[config.mk]
export PLATFORM = ihp-sg13g2
export DESIGN_NAME = rv32i_control_fsm_flat
export DESIGN_NICKNAME = d
export VERILOG_FILES = /design/src/rtl/rv32i_control_fsm_pkg.sv /design/src/rtl/rv32i_control_fsm_if.sv /design/src/rtl/rv32i_control_fsm_pc_unit.sv /design/src/rtl/rv32i_control_fsm.sv /design/src/flat_wrapper.sv
export SDC_FILE = /design/constraint.sdc
export NUM_CORES = 1
export LEC_CHECK = 0
export BUFFER_PORTS_ARGS = -buffer_cell sg13g2_buf_2
export CELL_PAD_IN_SITES_DETAIL_PLACEMENT = 1
export CELL_PAD_IN_SITES_GLOBAL_PLACEMENT = 2
export CORE_UTILIZATION = 33
export CTS_CLUSTER_SIZE = 5
export DETAILED_ROUTE_END_ITERATION = 12
export HOLD_SLACK_MARGIN = 0.1
export MAX_ROUTING_LAYER = Metal4
export PLACE_DENSITY = 0.91
export SYNTH_ARGS = -nofsm -noshare
export SYNTH_HDL_FRONTEND = slang
export SYNTH_SLANG_ARGS = --single-unit
[constraint.sdc]
create_clock -name clk -period 2.9 [get_ports clk]
set_input_delay 0.435 -clock clk [delete_from_list [all_inputs] [get_ports clk]]
set_output_delay 0.435 -clock clk [all_outputs]
set_load 0.05 [all_outputs]
[src/rtl/rv32i_control_fsm_pkg.sv]
// Shared constants and types for the multi-cycle RV32I sequencer.
package rv32i_pkg;

   localparam logic [31:0] RESET_PC_DEFAULT = 32'h0000_0000;

   // Major opcodes (instr[6:0]) recognised by the decoder
   localparam logic [6:0] OPC_LUI    = 7'b0110111;
   localparam logic [6:0] OPC_AUIPC  = 7'b0010111;
   localparam logic [6:0] OPC_JAL    = 7'b1101111;
   localparam logic [6:0] OPC_JALR   = 7'b1100111;
   localparam logic [6:0] OPC_BRANCH = 7'b1100011;
   localparam logic [6:0] OPC_LOAD   = 7'b0000011;
   localparam logic [6:0] OPC_STORE  = 7'b0100011;
   localparam logic [6:0] OPC_OP_IMM = 7'b0010011;
   localparam logic [6:0] OPC_OP     = 7'b0110011;
   localparam logic [6:0] OPC_FENCE  = 7'b0001111;

   // Bit positions inside the one-hot dec_class vector
   localparam int unsigned CLS_BRANCH = 0;
   localparam int unsigned CLS_JALR   = 1;
   localparam int unsigned CLS_JAL    = 2;
   localparam int unsigned CLS_LUI    = 3;
   localparam int unsigned CLS_AUIPC  = 4;
   localparam int unsigned CLS_OP_IMM = 5;
   localparam int unsigned CLS_OP     = 6;
   localparam int unsigned CLS_LOAD   = 7;
   localparam int unsigned CLS_STORE  = 8;
   localparam int unsigned CLS_FENCE  = 9;
   localparam int unsigned CLS_W      = 10;

   typedef enum logic [2:0] {
      S_FETCH  = 3'd0,
      S_DECODE = 3'd1,
      S_EXEC   = 3'd2,
      S_MEM    = 3'd3,
      S_WB     = 3'd4,
      S_HALT   = 3'd5
   } state_e;

   typedef enum logic [1:0] {
      WB_ALU  = 2'd0,
      WB_LOAD = 2'd1,
      WB_PC4  = 2'd2
   } wb_sel_e;

   function automatic logic is_onehot(input logic [CLS_W-1:0] v);
      return (v != '0) && ((v & (v - 10'd1)) == '0);
   endfunction

endpackage

[src/rtl/rv32i_control_fsm_if.sv]
// Instruction and data memory handshake bundle.
interface rv32i_control_fsm_if;
   logic        imem_req;
   logic [31:0] imem_addr;
   logic        imem_ack;
   logic [31:0] imem_rdata;
   logic        dmem_req;
   logic        dmem_we;
   logic        dmem_ack;

   modport master (
      output imem_req, imem_addr, dmem_req, dmem_we,
      input  imem_ack, imem_rdata, dmem_ack
   );

   modport slave (
      input  imem_req, imem_addr, dmem_req, dmem_we,
      output imem_ack, imem_rdata, dmem_ack
   );
endinterface

[src/rtl/rv32i_control_fsm_pc_unit.sv]
// PC register with pc+4 / target mux and next-PC alignment check.
module rv32i_pc_unit
   import rv32i_pkg::*;
#(
   parameter logic [31:0] RESET_PC = RESET_PC_DEFAULT
) (
   input  logic        clk,
   input  logic        rst_n,
   input  logic        upd,
   input  logic        sel_target,
   input  logic [31:0] target_addr,
   output logic [31:0] pc,
   output logic        fault
);

   logic [31:0] pc_q, pc_d, pc_next;

   // Select next PC, flag misalignment, and only commit aligned values
   always_comb begin
      pc_next = sel_target ? target_addr : pc_q + 32'd4;
      fault   = |pc_next[1:0];
      pc_d    = pc_q;
      if (upd && !fault) pc_d = pc_next;
   end

   // PC register
   always_ff @(posedge clk or negedge rst_n) begin
      if (!rst_n) pc_q <= RESET_PC;
      else        pc_q <= pc_d;
   end

   assign pc = pc_q;

endmodule

[src/rtl/rv32i_control_fsm.sv]
// Multi-cycle fetch/decode/exec/mem/wb sequencer for the minimal RV32I core.
module rv32i_control_fsm
   import rv32i_pkg::*;
#(
   parameter logic [31:0] RESET_PC = RESET_PC_DEFAULT
) (
   input  logic                 clk,
   input  logic                 rst_n,
   rv32i_control_fsm_if.master  bus,
   output logic [31:0]          instr,
   input  logic [CLS_W-1:0]     dec_class,
   input  logic                 branch_taken,
   input  logic [31:0]          target_addr,
   output logic                 rf_we,
   output logic [1:0]           wb_sel,
   output logic [31:0]          pc,
   output logic                 trap,
   output logic [2:0]           state
);

   state_e            state_q, state_d;
   logic [31:0]       instr_q, instr_d;
   logic [CLS_W-1:0]  cls_q, cls_d;
   logic              trap_q, trap_d;
   logic              pc_upd, pc_sel_tgt, pc_fault, is_jump;
   wb_sel_e           wb_sel_e_v;

   rv32i_pc_unit #(.RESET_PC(RESET_PC)) u_pc (
      .clk         (clk),
      .rst_n       (rst_n),
      .upd         (pc_upd),
      .sel_target  (pc_sel_tgt),
      .target_addr (target_addr),
      .pc          (pc),
      .fault       (pc_fault)
   );

   assign is_jump = cls_q[CLS_JAL] | cls_q[CLS_JALR];

   // State, instruction register, latched class and sticky trap
   always_ff @(posedge clk or negedge rst_n) begin
      if (!rst_n) begin
         state_q <= S_FETCH;
         instr_q <= '0;
         cls_q   <= '0;
         trap_q  <= 1'b0;
      end else begin
         state_q <= state_d;
         instr_q <= instr_d;
         cls_q   <= cls_d;
         trap_q  <= trap_d;
      end
   end

   // PC update request and source select; in EXEC a jump only probes its
   // target so a misaligned target halts before any register write
   always_comb begin
      pc_upd     = 1'b0;
      pc_sel_tgt = 1'b0;
      case (state_q)
         S_EXEC: begin
            if (cls_q[CLS_BRANCH]) begin
               pc_upd     = 1'b1;
               pc_sel_tgt = branch_taken;
            end else if (cls_q[CLS_FENCE]) begin
               pc_upd = 1'b1;
            end else if (is_jump) begin
               pc_sel_tgt = 1'b1;
            end
         end
         S_MEM:   pc_upd = bus.dmem_ack && cls_q[CLS_STORE];
         S_WB: begin
            pc_upd     = 1'b1;
            pc_sel_tgt = is_jump;
         end
         default: ;
      endcase
   end

   // Next-state, instruction capture and trap logic
   always_comb begin
      state_d = state_q;
      instr_d = instr_q;
      cls_d   = cls_q;
      case (state_q)
         S_FETCH: begin
            if (bus.imem_ack) begin
               instr_d = bus.imem_rdata;
               state_d = S_DECODE;
            end
         end
         S_DECODE: begin
            cls_d   = dec_class;
            state_d = is_onehot(dec_class) ? S_EXEC : S_HALT;
         end
         S_EXEC: begin
            if (cls_q[CLS_LOAD] || cls_q[CLS_STORE])   state_d = S_MEM;
            else if (cls_q[CLS_BRANCH])                state_d = pc_fault ? S_HALT : S_FETCH;
            else if (cls_q[CLS_FENCE])                 state_d = S_FETCH;
            else if (is_jump)                          state_d = pc_fault ? S_HALT : S_WB;
            else                                       state_d = S_WB;
         end
         S_MEM: begin
            if (bus.dmem_ack) state_d = cls_q[CLS_STORE] ? S_FETCH : S_WB;
         end
         S_WB:    state_d = pc_fault ? S_HALT : S_FETCH;
         S_HALT:  state_d = S_HALT;
         default: state_d = S_HALT;
      endcase
      trap_d = trap_q | (state_d == S_HALT);
   end

   // Outputs decoded from registered state; imem_req is also gated by
   // rst_n so an in-flight fetch request drops as soon as reset asserts
   always_comb begin
      bus.imem_req  = rst_n && (state_q == S_FETCH);
      bus.imem_addr = pc;
      bus.dmem_req  = (state_q == S_MEM);
      bus.dmem_we   = (state_q == S_MEM) && cls_q[CLS_STORE];
      rf_we         = (state_q == S_WB);
      if (cls_q[CLS_LOAD]) wb_sel_e_v = WB_LOAD;
      else if (is_jump)    wb_sel_e_v = WB_PC4;
      else                 wb_sel_e_v = WB_ALU;
      wb_sel        = wb_sel_e_v;
      instr         = instr_q;
      trap          = trap_q;
      state         = state_q;
   end

endmodule

[src/flat_wrapper.sv]
// flat-port wrapper written by rule: the top's interface ports become plain ports
module rv32i_control_fsm_flat import rv32i_pkg::*;
#(
   parameter logic [31:0] RESET_PC = RESET_PC_DEFAULT
)
  (clk, rst_n, instr, dec_class, branch_taken, target_addr, rf_we, wb_sel, pc, trap, state, bus_imem_req, bus_imem_addr, bus_dmem_req, bus_dmem_we, bus_imem_ack, bus_imem_rdata, bus_dmem_ack);
  rv32i_control_fsm_if bus_i ();
  input  logic clk;
  input  logic rst_n;
  output logic [31:0] instr;
  input  logic [CLS_W-1:0] dec_class;
  input  logic branch_taken;
  input  logic [31:0] target_addr;
  output logic rf_we;
  output logic [1:0] wb_sel;
  output logic [31:0] pc;
  output logic trap;
  output logic [2:0] state;
  output wire logic [$bits(bus_i.imem_req)-1:0] bus_imem_req;
  output wire logic [$bits(bus_i.imem_addr)-1:0] bus_imem_addr;
  output wire logic [$bits(bus_i.dmem_req)-1:0] bus_dmem_req;
  output wire logic [$bits(bus_i.dmem_we)-1:0] bus_dmem_we;
  input wire logic [$bits(bus_i.imem_ack)-1:0] bus_imem_ack;
  input wire logic [$bits(bus_i.imem_rdata)-1:0] bus_imem_rdata;
  input wire logic [$bits(bus_i.dmem_ack)-1:0] bus_dmem_ack;
  assign bus_imem_req = bus_i.imem_req;
  assign bus_imem_addr = bus_i.imem_addr;
  assign bus_dmem_req = bus_i.dmem_req;
  assign bus_dmem_we = bus_i.dmem_we;
  assign bus_i.imem_ack = bus_imem_ack;
  assign bus_i.imem_rdata = bus_imem_rdata;
  assign bus_i.dmem_ack = bus_dmem_ack;
  rv32i_control_fsm #(.RESET_PC(RESET_PC)) u_core (.clk(clk), .rst_n(rst_n), .bus(bus_i), .instr(instr), .dec_class(dec_class), .branch_taken(branch_taken), .target_addr(target_addr), .rf_we(rf_we), .wb_sel(wb_sel), .pc(pc), .trap(trap), .state(state));
endmodule
==> metrics.txt <==
# TYPE chip_impl_metric gauge
chip_impl_info{name="outcome",value="complete, but fails checks"} 1
chip_impl_info{name="failing_checks",value="max-fanout violations"} 1
chip_impl_metric{name="ir_worst_vdd",unit="µV"} 6200
chip_impl_metric{name="timing.max_cap.violations",unit=""} 0
chip_impl_metric{name="synth_xor_area_share",unit="%"} 0.192
chip_impl_metric{name="layout-drive-gt1-share",unit="%"} 32.2
chip_impl_metric{name="global_placer_s_final_weighted_congestion",unit=""} 0.647
chip_impl_metric{name="fin_cells",unit=""} 640
chip_impl_info{name="grt_setup_unrepaired",value="no"} 1
chip_impl_metric{name="total_leakage_power",unit="nW"} 787
chip_impl_metric{name="maxClockFrequency",unit="MHz"} 539
chip_impl_metric{name="globalRouteTotalUtil",unit="%"} 10.6
chip_impl_metric{name="number_of_antenna_violations_at_the_first_check_in_global_routing",unit=""} 0
chip_impl_metric{name="power_density",unit="nW/µm²"} 280
chip_impl_metric{name="avgViaCountPerCell",unit=""} 5.96
chip_impl_metric{name="grt_pass1_vias",unit=""} 4128
chip_impl_info{name="yosys.area.top_type",value="sg13g2_dfrbpq_1"} 1
chip_impl_metric{name="drt_first_iter_violations",unit=""} 211
chip_impl_metric{name="required",unit="ns"} 3.07
chip_impl_metric{name="grt_overflow",unit=""} 0
chip_impl_metric{name="initial_core_util",unit="%"} 34.0
chip_impl_info{name="path_delay_family",value="compound AO/OA/AOI/OAI gates"} 1
chip_impl_metric{name="placement_rows",unit=""} 39
chip_impl_metric{name="routedWlPerCell",unit="µm"} 31.4
chip_impl_metric{name="final_max_slew_violation_count",unit=""} 0
chip_impl_info{name="worst_setup_path_end_kind",value="flip-flop"} 1
chip_impl_metric{name="postCtsHoldBufs",unit=""} 0
chip_impl_metric{name="postSynthCellCount",unit=""} 459
chip_impl_metric{name="final_setup_slack_of_the_worst_path",unit="ns"} 1.05
chip_impl_metric{name="design_area",unit="µm²"} 9650
chip_impl_metric{name="routed-via-count",unit=""} 3814
chip_impl_metric{name="synth-seq-area-share",unit="%"} 48.0
chip_impl_info{name="tritoncts",value="done"} 1
chip_impl_metric{name="largest_net_degree_at_the_start_of_global_routing",unit=""} 17
chip_impl_info{name="most_common_cell_after_layout_fill_and_taps_aside",value="sg13g2_buf_2"} 1
chip_impl_metric{name="arrival",unit="ns"} 2.02
chip_impl_metric{name="grt_first_pass_wirelength",unit="mm"} 30.4
chip_impl_metric{name="setup_violations",unit=""} 0
chip_impl_metric{name="finalHoldViolCount",unit=""} 0
chip_impl_metric{name="cts_buffer_depth",unit=""} 2
chip_impl_info{name="element_type_at_the_critical_path_start",value="flip-flop"} 1
chip_impl_metric{name="cts.repair.resized",unit=""} 0
chip_impl_metric{name="number_of_max_fanout_violations_in_the_final_report",unit=""} 1
chip_impl_metric{name="cts_made_buffers",unit=""} 17
chip_impl_metric{name="finalCoreUtilization",unit="%"} 43.4
chip_impl_metric{name="drtPass1Iterations",unit=""} 4
chip_impl_metric{name="fin_worst_hold_slack",unit="ns"} 0.293
chip_impl_metric{name="finish.net_count",unit=""} 715
chip_impl_metric{name="ys_types",unit=""} 31
chip_impl_metric{name="die_y",unit="µm"} 186
chip_impl_info{name="crit_start",value="u_core.state[2]"} 1
chip_impl_metric{name="cts_setup_buffers",unit=""} 0
chip_impl_metric{name="critPathMaxStageDelay",unit="ns"} 0.29
chip_impl_metric{name="ys_seq_elements",unit=""} 74
chip_impl_info{name="synth_comb_area_leader",value="simple AND/OR/NAND/NOR gates"} 1
chip_impl_metric{name="synth_compound_area_share",unit="%"} 13.9
chip_impl_metric{name="cell_area_after_placement",unit="µm²"} 8860
chip_impl_metric{name="post-synth-top-area-fraction",unit="%"} 48.0
chip_impl_metric{name="period_needed",unit="ns"} 1.85
chip_impl_metric{name="setup_tns_after_final_layout",unit="ns"} 0
chip_impl_info{name="path_cells",value="inv_1 -> nor3_1 -> a221oi_1 -> o21ai_1 -> buf_1 -> buf_1 -> mux2_1 -> o21ai_1"} 1
chip_impl_info{name="reg2reg_from",value="u_core.state[2]"} 1
chip_impl_metric{name="preCtsSetupSlack",unit="ns"} 1.02
chip_impl_metric{name="layout_skew",unit="ns"} 0.00964
chip_impl_metric{name="worst_skew_pair.late_latency",unit="ns"} 0.30
chip_impl_metric{name="routed_wirelength",unit="mm"} 20.1
chip_impl_metric{name="synth_nets",unit=""} 538
chip_impl_info{name="clock_tree.root_cell",value="sg13g2_buf_8"} 1
chip_impl_metric{name="design.portCount",unit=""} 185
chip_impl_metric{name="antenna_cells_inserted",unit=""} 0
chip_impl_metric{name="drtAntennaViolNets",unit=""} 0
chip_impl_metric{name="yosys_warnings",unit=""} 1
chip_impl_metric{name="tapcell.inserted",unit=""} 0
chip_impl_info{name="top_post_synthesis_cells_by_area",value="sg13g2_dfrbpq_1 48%, sg13g2_mux2_1 9.4%, sg13g2_o21ai_1 6.2%"} 1
chip_impl_metric{name="clkSlewWorstSetupHoldPaths",unit="ns"} 0.03
chip_impl_metric{name="areaGrowthSynthToFinish",unit="%"} 27.7
chip_impl_info{name="criticalPathCategory",value="flip-flop to flip-flop"} 1
chip_impl_metric{name="post-route-drc-count",unit=""} 0
chip_impl_info{name="crit_slowest_cell",value="sg13g2_nor3_1"} 1
chip_impl_info{name="mostFrequentLayoutCells",value="184 x sg13g2_buf_2, 74 x sg13g2_dfrbpq_1, 52 x sg13g2_o21ai_1"} 1
chip_impl_metric{name="timing_worst_slew_pin_value",unit="ns"} 0.390
chip_impl_metric{name="cts_htree_levels",unit=""} 4
chip_impl_metric{name="synth.area.mux_share",unit="%"} 9.37
chip_impl_metric{name="numPortBuffers",unit=""} 184
chip_impl_metric{name="critical_path.max_fanout",unit=""} 8
chip_impl_metric{name="die_width",unit="µm"} 186
chip_impl_info{name="min_path_type",value="flip-flop to flip-flop"} 1
chip_impl_metric{name="place.detailed.hpwl",unit="mm"} 16.2
chip_impl_metric{name="relSlewSlack",unit="%"} 84.5
chip_impl_metric{name="clock-sinks",unit=""} 74
chip_impl_metric{name="dp_cells",unit=""} 617
chip_impl_metric{name="synth_area",unit="µm²"} 7550
chip_impl_metric{name="fin_crit_sh",unit="%"} 63.9
chip_impl_metric{name="path_buf_inv",unit=""} 3
chip_impl_metric{name="p_total",unit="mW"} 2.70
chip_impl_metric{name="syn_avg_cell_area",unit="µm²"} 16.5
chip_impl_metric{name="die_area",unit="µm²"} 34700
chip_impl_info{name="hold_path.startpoint",value="u_core.u_pc.pc[0]"} 1
chip_impl_metric{name="fp.coreArea",unit="µm²"} 22200
chip_impl_metric{name="area_fraction_in_and_or_nand_and_nor_cells_after_synthesis",unit="%"} 18.0
worst register-to-register path: cells and delay by family, from the launching register on:
family,cells,stage delay (ns)
compound gates,3,0.53
buf+inv,3,0.49
simple gates,1,0.29
flops,1,0.24
mux,1,0.19
where the power goes:
group | switching, mW | internal (mW) | total (mW)
sequential | 0.0124 | 1.35 | 1.36
clock | 0.359 | 0.831 | 1.19
combinational | 0.0903 | 0.0545 | 0.145
per-layer routing:
metal	vias to the layer above	GRT usage, %	routed length [µm]
Metal1	1986	-	-
Metal3	35	11.3	8380
Metal5	-	-	0
Metal4	0	0	144
Metal2	1793	20.4	11600
area by class of cell:
cell class	count	area (µm²)
Timing Repair Buffer	223	1950
Clock inverter	6	32.7
Inverter	28	152
Clock buffer	17	749
Multi-Input combinational cell	292	3130
Fill cell	1583	12600
Sequential cell	74	3630
cells by family (layout without fill, tap and decap cells):
kind of cell	after synthesis	in the layout
AOI/OAI and AO/OA	107	107
xor gates and xnor gates	1	1
buffers and inverters	93	274
DFF	74	74
muxes	39	39
and+or+nand+nor	145	145
sequential cells by signal, summed over array words and instances (netlist names):
signal / cells
u_core.instr: 32
u_core.u_pc.pc: 32
u_core.cls_q: 6
u_core.state: 3
u_core.trap: 1
worst paths after layout:
check	end	slack (ns)	cells after the start
setup / recovery	u_core.u_pc.pc[2]	1.05	8
hold / removal	u_core.u_pc.pc[0]	0.29	1
setup reg to reg	u_core.u_pc.pc[2]	1.05	8
hold reg to reg	u_core.u_pc.pc[0]	0.29	1
max in group asynchronous	u_core.instr[11]	1.53	5
min in group asynchronous	u_core.instr[29]	0.50	2
cell usage after synthesis:
master and number:
sg13g2_or4_1 4, sg13g2_nor2_1 26, sg13g2_nand4_1 10, sg13g2_nand2_1 16
sg13g2_nand3b_1 1, sg13g2_dfrbpq_1 74, sg13g2_and4_2 1, sg13g2_nand3_1 17
sg13g2_buf_4 8, sg13g2_o21ai_1 52, sg13g2_a221oi_1 1, sg13g2_a21oi_1 19
sg13g2_inv_1 28, sg13g2_and2_1 12, sg13g2_nand2b_1 8, sg13g2_nor2b_1 2
sg13g2_xnor2_1 1, sg13g2_or3_1 3, sg13g2_a22oi_1 27, sg13g2_nor2_2 1
sg13g2_buf_8 6, sg13g2_nor4_1 6, sg13g2_nor3_1 12, sg13g2_mux2_1 39
sg13g2_nor4_2 2, sg13g2_a21o_1 8, sg13g2_or2_1 21, sg13g2_buf_1 44
sg13g2_and4_1 2, sg13g2_nor3_2 1, sg13g2_buf_2 7
Power figures use the tool's default switching activity.
